<file path="src/rtl/muldiv_pkg.sv">
// Shared types and helpers for the iterative multiply/divide unit.
package muldiv_pkg;

  typedef enum logic [1:0] {
    StIdle,
    StCalc,
    StFix,
    StDone
  } state_e;

  localparam logic OP_MUL = 1'b1;
  localparam logic OP_DIV = 1'b0;

  function automatic int unsigned cnt_width(int unsigned width);
    return (width < 2) ? 1 : $clog2(width);
  endfunction

endpackage

</file>
<file path="src/rtl/muldiv_step.sv">
// One radix-2 iteration: shift-add multiply or restoring-divide step on a 2W+1 bit partial.
module muldiv_step
  import muldiv_pkg::*;
#(
  parameter int unsigned WIDTH = 64
) (
  input  logic [2*WIDTH:0] partial_i,
  input  logic [WIDTH-1:0] operand_i,
  input  logic             mul_i,
  output logic [2*WIDTH:0] partial_o,
  output logic             qbit_o
);

  logic [WIDTH:0]   hi;
  logic [WIDTH:0]   sum;
  logic [2*WIDTH:0] mul_tmp;
  logic [2*WIDTH:0] shifted;
  logic [WIDTH:0]   shl_rem;
  logic [WIDTH+1:0] trial;

  always_comb begin
    hi      = partial_i[2*WIDTH:WIDTH];
    sum     = hi + {1'b0, operand_i};
    mul_tmp = {(partial_i[0] ? sum : hi), partial_i[WIDTH-1:0]};

    // Partial remainder never exceeds W bits, so the dropped top bit is always zero.
    shifted = {partial_i[2*WIDTH-1:0], 1'b0};
    shl_rem = shifted[2*WIDTH:WIDTH];
    trial   = {1'b0, shl_rem} - {2'b00, operand_i};

    qbit_o    = 1'b0;
    partial_o = '0;
    if (mul_i == OP_MUL) begin
      partial_o = {1'b0, mul_tmp[2*WIDTH:1]};
    end else begin
      qbit_o    = ~trial[WIDTH+1];
      partial_o = {(qbit_o ? trial[WIDTH:0] : shl_rem), shifted[WIDTH-1:1], qbit_o};
    end
  end

endmodule

</file>
<file path="src/rtl/mul_div_unit.sv">
// Iterative multiply/divide unit, fixed WIDTH+1 cycle latency.
// Signed operation is compiled in with `define MULDIV_SIGNED_EN.
module mul_div_unit
  import muldiv_pkg::*;
#(
  parameter int unsigned WIDTH = 64
) (
  input  logic               clk,
  input  logic               reset,
  input  logic [WIDTH-1:0]   a_in,
  input  logic [WIDTH-1:0]   b_in,
  input  logic               m_d,
  input  logic               sign_in,
  input  logic               start,
  output logic [2*WIDTH:0]   result,
  output logic               ready,
  output logic               busy,
  output logic               div_by_zero
);

  localparam int unsigned CntW = cnt_width(WIDTH);

  state_e            state_q;
  logic [CntW-1:0]   cnt_q;
  logic [2*WIDTH:0]  part_q;
  logic [2*WIDTH:0]  part_d;
  logic [WIDTH-1:0]  opnd_q;
  logic [WIDTH-1:0]  a_q;
  logic              mul_q;
  logic              b_zero_q;
  logic [2*WIDTH:0]  result_q;
  logic              ready_q;
  logic              busy_q;
  logic              dbz_q;

  logic [WIDTH-1:0]  mag_a;
  logic [WIDTH-1:0]  mag_b;
  logic              sgn_fix;
  logic              accept;
  logic [2*WIDTH:0]  fix_res;
  logic [2*WIDTH-1:0] prod;
  logic [WIDTH-1:0]  quo;
  logic [WIDTH-1:0]  rem;
  logic              unused_qbit;

  assign accept = start & ((state_q == StIdle) | (state_q == StDone));

`ifdef MULDIV_SIGNED_EN
  logic neg_a;
  logic neg_b;
  logic sgn_q;
  logic neg_a_q;
  logic neg_b_q;

  assign neg_a   = sign_in & a_in[WIDTH-1];
  assign neg_b   = sign_in & b_in[WIDTH-1];
  assign mag_a   = neg_a ? (~a_in + 1'b1) : a_in;
  assign mag_b   = neg_b ? (~b_in + 1'b1) : b_in;
  assign sgn_fix = sgn_q;

  always_ff @(posedge clk or negedge reset) begin
    if (!reset) begin
      sgn_q   <= 1'b0;
      neg_a_q <= 1'b0;
      neg_b_q <= 1'b0;
    end else if (accept) begin
      sgn_q   <= sign_in;
      neg_a_q <= neg_a;
      neg_b_q <= neg_b;
    end
  end
`else
  logic unused_sign;

  assign unused_sign = sign_in;
  assign mag_a       = a_in;
  assign mag_b       = b_in;
  assign sgn_fix     = 1'b0;
`endif

  muldiv_step #(
    .WIDTH(WIDTH)
  ) u_step (
    .partial_i(part_q),
    .operand_i(opnd_q),
    .mul_i    (mul_q),
    .partial_o(part_d),
    .qbit_o   (unused_qbit)
  );

  // Signed overflow (most-negative / -1) needs no special case: the magnitude path yields
  // quotient 2^(W-1) and remainder 0, and negating 2^(W-1) leaves the same bit pattern.
  always_comb begin
    prod = part_q[2*WIDTH-1:0];
    quo  = part_q[WIDTH-1:0];
    rem  = part_q[2*WIDTH-1:WIDTH];
`ifdef MULDIV_SIGNED_EN
    if (neg_a_q ^ neg_b_q) begin
      prod = ~prod + 1'b1;
      quo  = ~quo + 1'b1;
    end
    if (neg_a_q) begin
      rem = ~rem + 1'b1;
    end
`endif
    if (mul_q == OP_MUL) begin
      fix_res = {sgn_fix & prod[2*WIDTH-1], prod};
    end else if (b_zero_q) begin
      fix_res = {sgn_fix & a_q[WIDTH-1], a_q, {WIDTH{1'b1}}};
    end else begin
      fix_res = {sgn_fix & rem[WIDTH-1], rem, quo};
    end
  end

  always_ff @(posedge clk or negedge reset) begin
    if (!reset) begin
      state_q  <= StIdle;
      cnt_q    <= '0;
      part_q   <= '0;
      opnd_q   <= '0;
      a_q      <= '0;
      mul_q    <= OP_DIV;
      b_zero_q <= 1'b0;
      result_q <= '0;
      ready_q  <= 1'b0;
      busy_q   <= 1'b0;
      dbz_q    <= 1'b0;
    end else begin
      unique case (state_q)
        StIdle, StDone: begin
          if (start) begin
            part_q   <= {{(WIDTH+1){1'b0}}, ((m_d == OP_MUL) ? mag_b : mag_a)};
            opnd_q   <= (m_d == OP_MUL) ? mag_a : mag_b;
            a_q      <= a_in;
            mul_q    <= m_d;
            b_zero_q <= (b_in == '0);
            cnt_q    <= CntW'(WIDTH - 1);
            ready_q  <= 1'b0;
            busy_q   <= 1'b1;
            state_q  <= StCalc;
          end
        end
        StCalc: begin
          part_q <= part_d;
          if (cnt_q == '0) begin
            state_q <= StFix;
          end else begin
            cnt_q <= cnt_q - 1'b1;
          end
        end
        StFix: begin
          result_q <= fix_res;
          dbz_q    <= (mul_q == OP_DIV) & b_zero_q;
          ready_q  <= 1'b1;
          busy_q   <= 1'b0;
          state_q  <= StDone;
        end
        default: state_q <= StIdle;
      endcase
    end
  end

  assign result      = result_q;
  assign ready       = ready_q;
  assign busy        = busy_q;
  assign div_by_zero = dbz_q;

endmodule

</file>
<file path="config.mk">
export PLATFORM = asap7
export DESIGN_NAME = mul_div_unit
export DESIGN_NICKNAME = d
export VERILOG_FILES = /design/src/rtl/muldiv_pkg.sv /design/src/rtl/muldiv_step.sv /design/src/rtl/mul_div_unit.sv
export SDC_FILE = /design/constraint.sdc
export NUM_CORES = 1
export LEC_CHECK = 0
export BUFFER_PORTS_ARGS = -buffer_cell BUFx4_ASAP7_75t_R
export CORE_MARGIN = 1
export CORE_UTILIZATION = 35
export CORNER = BC
export CTS_CLUSTER_DIAMETER = 10
export DETAILED_ROUTE_END_ITERATION = 7
export HOLD_SLACK_MARGIN = 12.0
export PLACE_DENSITY = 0.58
export SETUP_SLACK_MARGIN = 5.0
export SYNTH_ARGS = -nofsm -noshare
export SYNTH_HDL_FRONTEND = slang
export SYNTH_SLANG_ARGS = --single-unit
</file>
<file path="constraint.sdc">
# times in ps, capacitances in fF
create_clock -name clk -period 393 [get_ports clk]
set_input_delay 117.9 -clock clk [delete_from_list [all_inputs] [get_ports clk]]
set_output_delay 117.9 -clock clk [all_outputs]
set_load 10 [all_outputs]
</file>
== Word level (Yosys, flattened, before mapping) ==
Index checks and enable logic that the tools add are counted.
Operators by class
  add/sub/neg operators: 3
  eq/ne operators: 6
  mux-type cells: 19
  bitwise gates (word level): 3
  reduce and logical (&&, ||, !) cells: 11
Operator list (number)
  $mux 129: 3
  $pmux 129 s2: 1
  $mux 65: 2
  $mux 128: 1
  $mux 64: 2
  $sub 65x64->66: 1
  $add 65x64->65: 1
  $logic_not 64->1: 1
  $mux 6: 2
  $pmux 6 s2: 1
  $reduce_and 2->1: 4
  $logic_not 6->1: 1
  $ne 2x2->1 const B: 3
  $pmux 2 s3: 1
  $sub 6x1->6 const B: 1
  $eq 2x2->1 const B: 2
  $mux 2: 2
  $pmux 1 s2: 2
  $reduce_bool 2->1: 2
  $reduce_and 3->1: 1
  $eq 2x1->1 const B: 1
  $logic_not 2->1: 1
  $mux 1: 2
  $not 1->1: 2
  2 further kinds: 2
Storage, ports and cells
  flip-flop bits (word level): 399
  input port bits: 133
  output and inout port bits: 132
  logic and storage cells: 53

== Logic depth before layout (Yosys ltp) ==
Gate-level depths: netlist of the first run.
  depth after elaboration: 4
  gate-level depth with buffers: 16
  mapped depth without buffers: 13

== Modules after synthesis ==
A second synthesis of the first run with hierarchy kept.
Second synthesis, totals
  cells, all modules: 3994
  area, all modules: 497.295 um^2
Modules (own cells, without submodules)
  mul_div_unit: times used 1, cells each 2059, area an instance 292.621 um^2, sequential area each 150.874 um^2
  muldiv_step: times used 1, cells each 1935, area an instance 204.674 um^2, sequential area each 0.000 um^2

== Least setup slack after synthesis of the first run ==
Ideal clock, no wire load.
  kind: register to register
  start point: reg opnd_q[0]
  end point: reg part_q[120]
  setup time: 14.9 ps
  arrival: 357.6 ps
  data required time: 378.1 ps
  path slack: 20.5 ps
  stages on the path, launching flop included: 16
  buffers on the path: 2
  clock period less this slack: 372.5 ps
  cells stage by stage: DFFASRHQNx1 > BUFx2 > INVx1 > AND2x2 > FAx1 > MAJx2 > OA211x2 > AO221x1 > AO221x1 > AO21x2 > AND5x2 > OR2x6 > BUFx3 > NAND3x1 > AND4x1 > AO221x1
On the way
  cells in the longest elaborated chain, start to end: 4
  elaborated cells between the ends (all ways): 6
  those cells by class: add/sub (2); mux (4)
RTL lines
  start, declared: RTL line mul_div_unit.sv:27  | logic [WIDTH-1:0] opnd_q;
  start signal, assigned: RTL line mul_div_unit.sv:133  | opnd_q <= (m_d == OP_MUL) ? mag_a : mag_b;
  $sub 65x64->66 or $add 65x64->65 (tied branches): RTL line muldiv_step.sv:29, muldiv_step.sv:23
  $mux 65 (on tied branches): RTL line muldiv_step.sv:37, muldiv_step.sv:24
  $mux 129 *: RTL line muldiv_step.sv:33  | if (mul_i == OP_MUL) begin
  $pmux 129 s2 *: RTL line mul_div_unit.sv:129  | unique case (state_q)
  end signal, assigned: RTL line mul_div_unit.sv:132  | part_q <= {{(WIDTH+1){1'b0}}, ((m_d == OP_MUL) ? mag_b : mag_a)};
  end signal, assigned: RTL line mul_div_unit.sv:144  | part_q <= part_d;
  end, declared: RTL line mul_div_unit.sv:25  | logic [2*WIDTH:0] part_q;
Mark *: on every way between the ends. The rest lies on a longest branch, timed or not.
A chain may end at the register's enable or synchronous reset.

== Worst setup path after layout of the first run ==
  start point: reg opnd_q[0]
  end point: reg part_q[90]
Same word-level chain as after synthesis.

==> summary.txt, run 1 <==
Final layout
  • Layout Cells excl Fill: 4957
  • Antenna Cells: 0
  • Nets@finish: 4720
  • Fin area: around 580 um2
  • Area Overhead vs Synth: 12.5%
  • Final core occ: 39.6%
  • Layout cell share with drive strength beyond 1: 41.1%

Timing
  • Sum Neg Setup Slack: 0 ps
  • Fin. Hold Viols: 0
  • Worst setup margin: between 10 and 15 ps
  • Max-slew violations: 0
  • Period utilization: 96.7%
  • Unrepaired setup endpoints after global routing: no
  • Slew @ Worst Pin: 194 ps
  • Relative slew slack: roughly two fifths
  • Highest clock rate: 2.63 GHz
  • Final hold slack: 36.7 ps
  • Clock skew: 14.0 ps
  • Fin crit period: 380 ps
  • # setup viols final: 0

Synth
  • Cell Area, Synth: 511 um2
  • Mapped Cells: ~4000
  • Yosys reg bits: 398
  • Distinct cell type count after synthesis: 53
  • Top-count cell post-synth: AND2x2
  • Top cell type's share of synthesized area: 29.5%
  • Top FF cell, synth: DFFASRHQNx1
  • Synth top cells by count: 461 x AND2x2, 441 x AO21x1, 398 x DFFASRHQNx1
  • Mean area per synthesized cell: 0.128 um2
  • Top cells by area, synth: DFFASRHQNx1 30%, AND2x2 7.9%, AO21x1 7.5%, XNOR2x2 6.0%, OA211x2 5.7%
  • Asr flop ratio synth: 100%
  • Synth area leader: DFFASRHQNx1
  • Post-synthesis sequential area ratio: 29.5%
  • Yosys warns: 1

Route
  • Vias per cell: approximately 8.5
  • WL final: around 16000 um
  • Drt first pass iters: 5
  • Vias after detailed routing: between 40000 and 50000
  • Post-DRT Antenna Nets: 0
  • DR WL/cell: 3.18 um
  • Drt drc: 0
  • Initial drt markers: 1083

Placed design
  • Area post-placement: 562 um2
  • Global placement routability congestion: just over 0.6
  • Placed Cells incl. Taps: between 4000 and 5000
  • Dpl ws: 15.8 ps
  • PortBufs: 262
  • Hpwl dp: 12400 um

Clock network
  • Num Clock Sinks: 398
  • CTS HTree Levels: 1
  • Post-CTS Setup Repair Bufs: 0
  • CTS clk-pin slew, worst paths: between 10 and 15 ps
  • # resized after CTS: 0
  • CTS tree: done
  • Num CTS Buffers: 27
  • CTS root buffer: BUFx8
  • Cts hold-fix bufs: 0
  • Longest Clk Path Bufs: 3
  • Later-pin clock latency in the skew report: 83 ps

Floorplanning
  • Rows: 141
  • Num ports: 265
  • Die H: 40.2 um
  • Core area: 1450 um2
  • Die Wd: 40.2 um
  • Die area: 1620 um2
  • Initial Utilization: about a third

Critical path
  • CP startpoint kind: flip-flop
  • Launching element of the worst setup path: opnd_q[0]$_DFFE_PN0P_
  • Critical Path RT: 461 ps
  • Max FO, Critical Path: 15
  • CP endpoint kind: flip-flop
  • CP Data Arrival Time: 448 ps
  • R2r setup slk: 13 ps
  • CP endpoint: part_q[90]$_DFFE_PN0P_
  • Critical R2R Capture: part_q[90]$_DFFE_PN0P_
  • FF-to-FF path depth: 14
  • Setup CP Type: flip-flop to flip-flop
  • RR Startpoint: opnd_q[0]$_DFFE_PN0P_

Power
  • Comb pwr share: between 70% and 80%
  • Overall power: ~16 mW
  • Sw Ratio: 46.1%
  • PwrDens: 27600 nW/um2
  • Peak VDD IR: 7.81 mV
  • Clock share of power: 8.7%
  • Sequential power share: 21.0%
  • Int Pwr: 8.55 mW
  • Switching power: 7.32 mW
  • P_leak: 355 nW

Status
  • Status: finished clean

Run
  • Maxcap violations: 0

Global route
  • First-pass GRT wire length: 22500 um
  • All-Layer GR Usage: around 11%
  • Largest net degree at the start of global routing: 101
  • Vias in the first global route: 35200
  • Grt ovf: 0

Min path
  • Worst hold path class: input port to async pin
## registers in the layout (all words and copies together), names as in the netlist, 2 cells and up
name / flops
cnt_q: 6
a_q: 64
opnd_q: 64
result: 128
part_q: 129
state_q: 2
## how the worst min path moves through the flow
stage | start | to | cells past startpoint
floorplan | cnt_q[4]$_DFFE_PN0P_ | cnt_q[4]$_DFFE_PN0P_ | 1
global placement | cnt_q[4]$_DFFE_PN0P_ | cnt_q[4]$_DFFE_PN0P_ | 1
detailed placement | cnt_q[4]$_DFFE_PN0P_ | cnt_q[4]$_DFFE_PN0P_ | 1
CTS | reset | result[12]$_DFFE_PN0P_ | 1
global route | reset | result[12]$_DFFE_PN0P_ | 1
finish | reset | result[12]$_DFFE_PN0P_ | 1
## power by group through the flow
stage | Clock, mW | Sequential (mW) | Combinational [mW]
finish | 1.38 | 3.34 | 11.1
global route | 1.44 | 3.38 | 11.5
CTS | 1.40 | 3.33 | 11.1
detailed placement | 0 | 3.36 | 11.0
global placement | 0 | 3.36 | 11.0
floorplan | 0 | 2.95 | 9.63
## cells by family (layout without fill, tap and decap cells)
family	Yosys count	count (layout)	share of synthesized area, %
XOR/XNOR	313	313	9.90
buffers and inverters	705	908	8.13
flip-flops	398	398	29.5
AO/OA/AOI/OAI	1325	1325	29.4
AND/OR/NAND/NOR	1174	1174	20.8
other	2	399	0.0171
adder cells (fa/ha/maj)	87	87	2.26
## layout by cell type, fill, tap and decap left out, drive strengths merged, types with 127 or more instances in the layout
cell and instances:
TIEHI 398, OAI21 134, OA211 251, OA21 127
XNOR2 219, BUF 506, AND2 461, OR3 152
NAND2 239, AO21 442, INV 393, DFFASRHQN 398
## per-layer routing
layer / routed length [um] / up-vias / global-route usage (%)
M6: 0 / 0 / 0
M4: 1640 / 285 / 2.20
M3: 7600 / 2995 / 22.7
M2: 6210 / 24100 / 28.3
M5: 337 / 0 / 1.47
M1: - / 14600 / -
M7: 0 / - / 0
## layout make-up
cell class                      instances  area, um2
Inverter                              387       17.2
Clock buffer                           33       9.08
Multi-Input combinational cell       2899        319
Clock inverter                         15       3.94
Sequential cell                       398        151
Tie cell                              399       17.5
Fill cell                            7334        878
Tap cell                              353       10.3
Timing Repair Buffer                  473       47.3
## worst max-delay path: stages, from the launching register on
cell and delay [ps]:
DFFASRHQNx1 43, INVx1 13, AND2x2 18, FAx1 19, MAJx2 26, OA211x2 26, AO221x1 26, AO221x1 28
AO21x2 24, AND5x2 25, OR2x6 28, BUFx6f 20, AO21x1 17, OA211x2 25, AO32x1 23
Note: power is estimated with default switching activity, not from simulation.
==> inputs of run 2 (changes only) <==
GPL_TIMING_DRIVEN = 0   (was not set)
PLACE_DENSITY = 0.54   (was 0.58)
RECOVER_POWER = 100   (was not set)
==> summary.txt, run 2 (synthesis gave the netlist of run 1 again) <==
Critical path
  • Launching element of the worst setup path: opnd_q[0]$_DFFE_PN0P_
  • Setup CP Type: flip-flop to flip-flop
  • RR Startpoint: opnd_q[0]$_DFFE_PN0P_
  • R2r setup slk: 0.4 ps
  • Buf/Inv on CP: 3
  • Max FO, Critical Path: 10
  • Critical Path RT: 453 ps
  • Worst path max stage delay: 40 ps
  • CP endpoint kind: flip-flop
  • Crit path depth: 15
  • CP Data Arrival Time: 452 ps
  • Delay-heaviest family, CP: compound AO/OA/AOI/OAI gates
  • CP startpoint kind: flip-flop
  • CP cell instances: BUFx3 > INVx1 > AND2x2 > FAx1 > MAJx2 > OA211x2 > AO221x1 > AO221x2 > AO21x2 > AND5x2 > OR2x6 > BUFx6f > AND2x2 > XNOR2x1 > AO221x1
  • FF-to-FF path depth: 15
  • CP endpoint: part_q[104]$_DFFE_PN0P_
  • CP max-delay cell: DFFASRHQNx1
  • Critical R2R Capture: part_q[104]$_DFFE_PN0P_

Timing
  • Final hold slack: 38.0 ps
  • Relative slew slack: -44.1%
  • Max-slew violations: around 330
  • Fin crit period: 393 ps
  • # setup viols final: 0
  • Worst setup margin: slightly above 0.4 ps
  • Period utilization: 99.9%
  • Clock skew: ~13 ps
  • Fin. Hold Viols: 0
  • Highest clock rate: ~2.5 GHz
  • Slew @ Worst Pin: 461 ps
  • Unrepaired setup endpoints after global routing: yes

Status
  • Violated checks: capacitance limit, slew limit
  • Status: finished, violations left

Clock network
  • Later-pin clock latency in the skew report: 84 ps
  • CTS HTree Levels: 1
  • Num Clock Sinks: 398
  • Num CTS Buffers: 26
  • CTS root buffer: BUFx8
  • CTS tree: done
  • Cts hold-fix bufs: 0
  • Longest Clk Path Bufs: 3
  • CTS clk-pin slew, worst paths: approximately 15 ps

Route
  • Post-DRT Antenna Nets: 0
  • Drt first pass iters: 7
  • Vias per cell: 8.51
  • Initial drt markers: about 1100
  • Drt drc: 0
  • Vias after detailed routing: 43300
  • WL final: approximately 18000 um
  • DR WL/cell: 3.54 um

Final layout
  • Antenna Cells: 0
  • Commonest non-fill, non-tap cell in the layout: AND2x2
  • Commonest non-fill, non-tap cells in the layout: 461 x AND2x2, 441 x AO21x1, 412 x BUFx2
  • Area Overhead vs Synth: 13.1%
  • Layout cell share with drive strength beyond 1: between 40 and 50%
  • Final core occ: 39.8%
  • Nets@finish: 4855
  • Biggest register: part_q
  • Largest register FFs: 129
  • Filler cell count: 7568
  • Fin area: 578 um2

Global route
  • Grt ovf: 0
  • Vias in the first global route: 35700
  • First-pass GRT wire length: 24700 um
  • All-Layer GR Usage: 12.8%
  • Largest net degree at the start of global routing: 116

Floorplanning
  • Rows: about 140
  • Die H: slightly above 40 um
  • Die area: 1620 um2
  • Die Wd: 40.2 um
  • Initial Utilization: 35.2%
  • Num ports: ~270
  • Core area: 1450 um2

Power
  • P_leak: ~350 nW
  • Overall power: 16.0 mW
  • Peak VDD IR: 7.84 mV
  • PwrDens: between 20000 and 30000 nW/um2

Placed design
  • Area post-placement: ~570 um2
  • Dpl ws: -50.3 ps
  • PortBufs: 262
  • Global placement routability congestion: about 0.67
  • Hpwl dp: 14700 um

Min path
  • Worst hold path class: flip-flop to flip-flop

Run
  • Maxcap violations: 3
==> run 2: routing by layer <==
layer | global-route usage, % | routed length, um
M3 | 26.5 | 8780
M2 | 30.8 | 7010
M6 | 0 | 0
M7 | 0.171 | 28
M4 | 2.73 | 1730
M5 | 2.15 | 492
==> run 2: worst min-delay path by stage <==
stage / cells after the start / endpoint / from / slack (ps)
6_report: 1 / cnt_q[4]$_DFFE_PN0P_ / cnt_q[4]$_DFFE_PN0P_ / 38
5_1_grt: 1 / result[8]$_DFFE_PN0P_ / result[8]$_DFFE_PN0P_ / 39
4_1_cts: 1 / result[12]$_DFFE_PN0P_ / reset / 27
3_5_place_dp: 1 / cnt_q[4]$_DFFE_PN0P_ / cnt_q[4]$_DFFE_PN0P_ / 38
3_3_place_gp: 1 / cnt_q[4]$_DFFE_PN0P_ / cnt_q[4]$_DFFE_PN0P_ / 37
2_1_floorplan: 1 / cnt_q[4]$_DFFE_PN0P_ / cnt_q[4]$_DFFE_PN0P_ / 36
==> run 2: report_power, final <==
part	internal (mW)	switching [mW]
clock network	0.708	0.681
registers	2.48	0.536
logic	5.26	6.38
total	8.45	7.60
==> run 2: final cells by class <==
type                            instances  area (um2)  share of cell area [%]
Clock buffer                           31        9.01                    1.56
Sequential cell                       398         151                    26.1
Buffer                                318        24.9                    4.31
Timing Repair Buffer                  291        25.5                    4.41
Multi-Input combinational cell       2899         319                    55.1
Clock inverter                         17        4.24                   0.734
Tap cell                              353        10.3                    1.78
Tie cell                              399        17.5                    3.02
Inverter                              387        17.2                    2.97
==> run 2: what timing repair did <==
| action | 4_1_cts | 5_1_grt |
|---|---|---|
| setup buffers | 15 | 10 |
| endpoints found under the hold margin | 0 | 0 |
| cloned | 0 | 0 |
| resized for setup | 5 | 11 |
| pin swaps | 9 | 23 |
| endpoints found under the setup margin | 66 | 57 |
==> run 2: metrics by stage <==
stage	instances	TNS, ps
after floorplan	4401	0
after global placement	5016	-7821
after detailed placement	5019	-2134
after CTS	5082	0
after global routing	5093	-29.4
final	5093	0
==> run 2: worst register-to-register path, stage by stage (launching register included) <==
cell and delay, ps:
DFFASRHQNx1 40, BUFx3 15, INVx1 9, AND2x2 18
FAx1 20, MAJx2 26, OA211x2 23, AO221x1 24
AO221x2 26, AO21x2 21, AND5x2 37, OR2x6 32
BUFx6f 17, AND2x2 26, XNOR2x1 15, AO221x1 25
==> inputs of run 3 (changes only) <==
ABC_AREA = 1   (was not set)
==> summary.txt, run 3 <==
Critical path
  • CP endpoint kind: flip-flop
  • CP Data Arrival Time: 447 ps
  • Setup CP Type: flip-flop to flip-flop
  • Max FO, Critical Path: 10
  • RR Startpoint: opnd_q[0]$_DFFE_PN0P_
  • Critical Path RT: around 450 ps
  • Launching element of the worst setup path: opnd_q[0]$_DFFE_PN0P_
  • CP startpoint kind: flip-flop

Final layout
  • Final core occ: 39.3%
  • Register Area: around 150 um2
  • Biggest register: part_q
  • Commonest non-fill, non-tap cells in the layout: 739 x INVx1, 726 x NAND2x1, 569 x NOR2x1
  • Commonest non-fill, non-tap cell in the layout: INVx1
  • Largest register FFs: 129
  • Area Overhead vs Synth: 11.4%
  • Layout cell share with drive strength beyond 1: 23.8%
  • Layout Cells excl Fill: 5956
  • Filler cell count: 8688
  • Antenna Cells: 0
  • Multi-input combinational cell area: 357 um2
  • Nets@finish: 5702

Synth
  • Mapped Cells: approximately 4900
  • Synth top cells by count: 740 x INVx1, 724 x NAND2x1, 569 x NOR2x1
  • Yosys warns: 1
  • Top-count cell post-synth: INVx1
  • Cell Area, Synth: 566 um2
  • Yosys reg bits: 398
  • Top cells by area, synth: DFFASRHQNx1 27%, NAND2x1 11%, AOI21x1 9.8%, NOR2x1 8.8%, OAI21x1 7.5%
  • Top cell type's share of synthesized area: around a quarter
  • Mean area per synthesized cell: roughly 0.12 um2
  • Asr flop ratio synth: 100%
  • Post-synthesis sequential area ratio: 26.7%
  • Synth area leader: DFFASRHQNx1
  • Top FF cell, synth: DFFASRHQNx1
  • Distinct cell type count after synthesis: 45

Timing
  • Period utilization: a little over nine tenths
  • Sum Neg Setup Slack: 0 ps
  • Relative slew slack: -29.3%
  • Slew @ Worst Pin: between 400 and 500 ps
  • Highest clock rate: between 2 and 3 GHz
  • Max-slew violations: 79
  • # setup viols final: 0
  • Clock skew: ~15 ps
  • Fin. Hold Viols: 0
  • Fin crit period: 387 ps
  • Unrepaired setup endpoints after global routing: no

Placed design
  • PortBufs: between 200 and 300
  • Hpwl dp: approximately 17000 um
  • Placed Cells incl. Taps: approximately 5900
  • Global placement routability congestion: between 0.6 and 0.7

Route
  • WL final: between 15000 and 20000 um
  • M4 wire length: 1970 um
  • Wire length on M2: a little under 8000 um
  • Vias after detailed routing: ~46000
  • DR WL/cell: 3.27 um
  • Drt drc: 0
  • Vias per cell: 7.72
  • Initial drt markers: 754
  • Drt first pass iters: 4
  • M3 wire len: ~9500 um
  • Post-DRT Antenna Nets: 0
  • DR top layer: M6

Power
  • PwrDens: 31600 nW/um2
  • Overall power: 19.9 mW
  • P_leak: 342 nW
  • Peak VDD IR: around 7.8 mV

Status
  • Status: finished, violations left
  • Violated checks: slew limit

Clock network
  • Cts hold-fix bufs: 0
  • Num Clock Sinks: 398
  • Later-pin clock latency in the skew report: 84 ps
  • Longest Clk Path Bufs: 3
  • CTS root buffer: BUFx8
  • CTS clk-pin slew, worst paths: 18 ps
  • CTS HTree Levels: 1
  • CTS tree: done
  • Num CTS Buffers: 25

Floorplanning
  • Num ports: 265
  • Core area: 1610 um2
  • Initial Utilization: 35.3%
  • Rows: 148
  • Die area: 1780 um2
  • Die Wd: 42.2 um
  • Die H: 42.2 um

Global route
  • Largest net degree at the start of global routing: 119
  • All-Layer GR Usage: 12.7%
  • First-pass GRT wire length: 26900 um
  • Vias in the first global route: ~40000
  • Grt ovf: 0

Min path
  • Worst hold path class: flip-flop to flip-flop
  • Worst hold start: result[34]$_DFFE_PN0P_

Run
  • Maxcap violations: 0
-- run 3: changes by cell type after synthesis, moves of 189 or more --
| cell | change |
|---|---|
| OAI21x1 | +231 |
| NAND2x1 | +485 |
| AOI21x1 | +374 |
| AND2x2 | -368 |
| OA21x2 | +189 |
| OA211x2 | -250 |
| INVx1 | +366 |
| NOR2x1 | +536 |
-- run 3: layout make-up --
class / instances / share of cell area, %
Tap cell: 371 / 1.72
Clock inverter: 16 / 0.562
Multi-Input combinational cell: 3414 / 56.6
Sequential cell: 398 / 23.9
Tie cell: 399 / 2.77
Inverter: 762 / 5.35
Timing Repair Buffer: 273 / 3.89
Buffer: 294 / 3.86
Clock buffer: 29 / 1.30
-- run 3: metal layers --
metal	track usage, %	vias to the layer above
M1	-	16500
M2	30.9	26300
M3	26.1	2902
M4	3.40	280
M5	1.33	6
M6	0	0
M7	0	-
-- run 3: cell families (layout without fill, tap and decap cells) --
logic type | count (synthesis) | in the layout | synth area share [%]
AOI/OAI and AO/OA | 1659 | 1659 | 31.9
and+or+nand+nor | 1505 | 1505 | 24.1
buffers and inverters | 1056 | 1374 | 10.3
DFF | 398 | 398 | 26.7
xor gates and xnor gates | 243 | 243 | 6.90
adders and majority gates | 7 | 7 | 0.188
other | 2 | 399 | 0.0155
-- run 3: critical path, stage by stage, from the launching register on --
cell and delay [ps]:
DFFASRHQNx1 52, INVx1 20, NAND2x1 12, INVx1 12
FAx1 21, BUFx2 23, INVx1 7, NOR2x1 10
OAI21x1 16, OAI21x1 14, NAND2x1 18, AOI21x1 15
OAI21x1 23, NAND3x2 16, BUFx3 19, BUFx4f 20
NAND3x1 29, AOI21x1 14, OAI21x1 11
-- run 3: what timing repair did --
action | in CTS | in global routing
endpoints found under the setup margin | 3 | 31
gates resized for setup | 0 | 3
setup buffers | 2 | 4
pin swaps | 1 | 2
-- run 3: final timing paths --
check	cells past startpoint	end	slack, ps
max	18	part_q[110]$_DFFE_PN0P_	6
min	1	result[34]$_DFFE_PN0P_	40
max reg2reg	18	part_q[110]$_DFFE_PN0P_	6
min reg2reg	1	result[34]$_DFFE_PN0P_	40
max in group asynchronous	5	result[121]$_DFFE_PN0P_	62
min in group asynchronous	1	result[8]$_DFFE_PN0P_	42
-- run 3: power by group --
group | internal [mW] | switching (mW)
Combinational | 5.71 | 9.70
Sequential | 2.67 | 0.553
Clock | 0.638 | 0.654
-- run 3: through the flow --
step | instance area, um2 | worst slack, ps | hold WS, ps
after global placement | 621 | -71.5 | 39.8
after detailed placement | 622 | 8.58 | 39.7
final | 630 | 6.33 | 39.9
after floorplan | 583 | 85.2 | 38.5
after CTS | 634 | 6.48 | 20.7
after global routing | 630 | 1.51 | 41.0
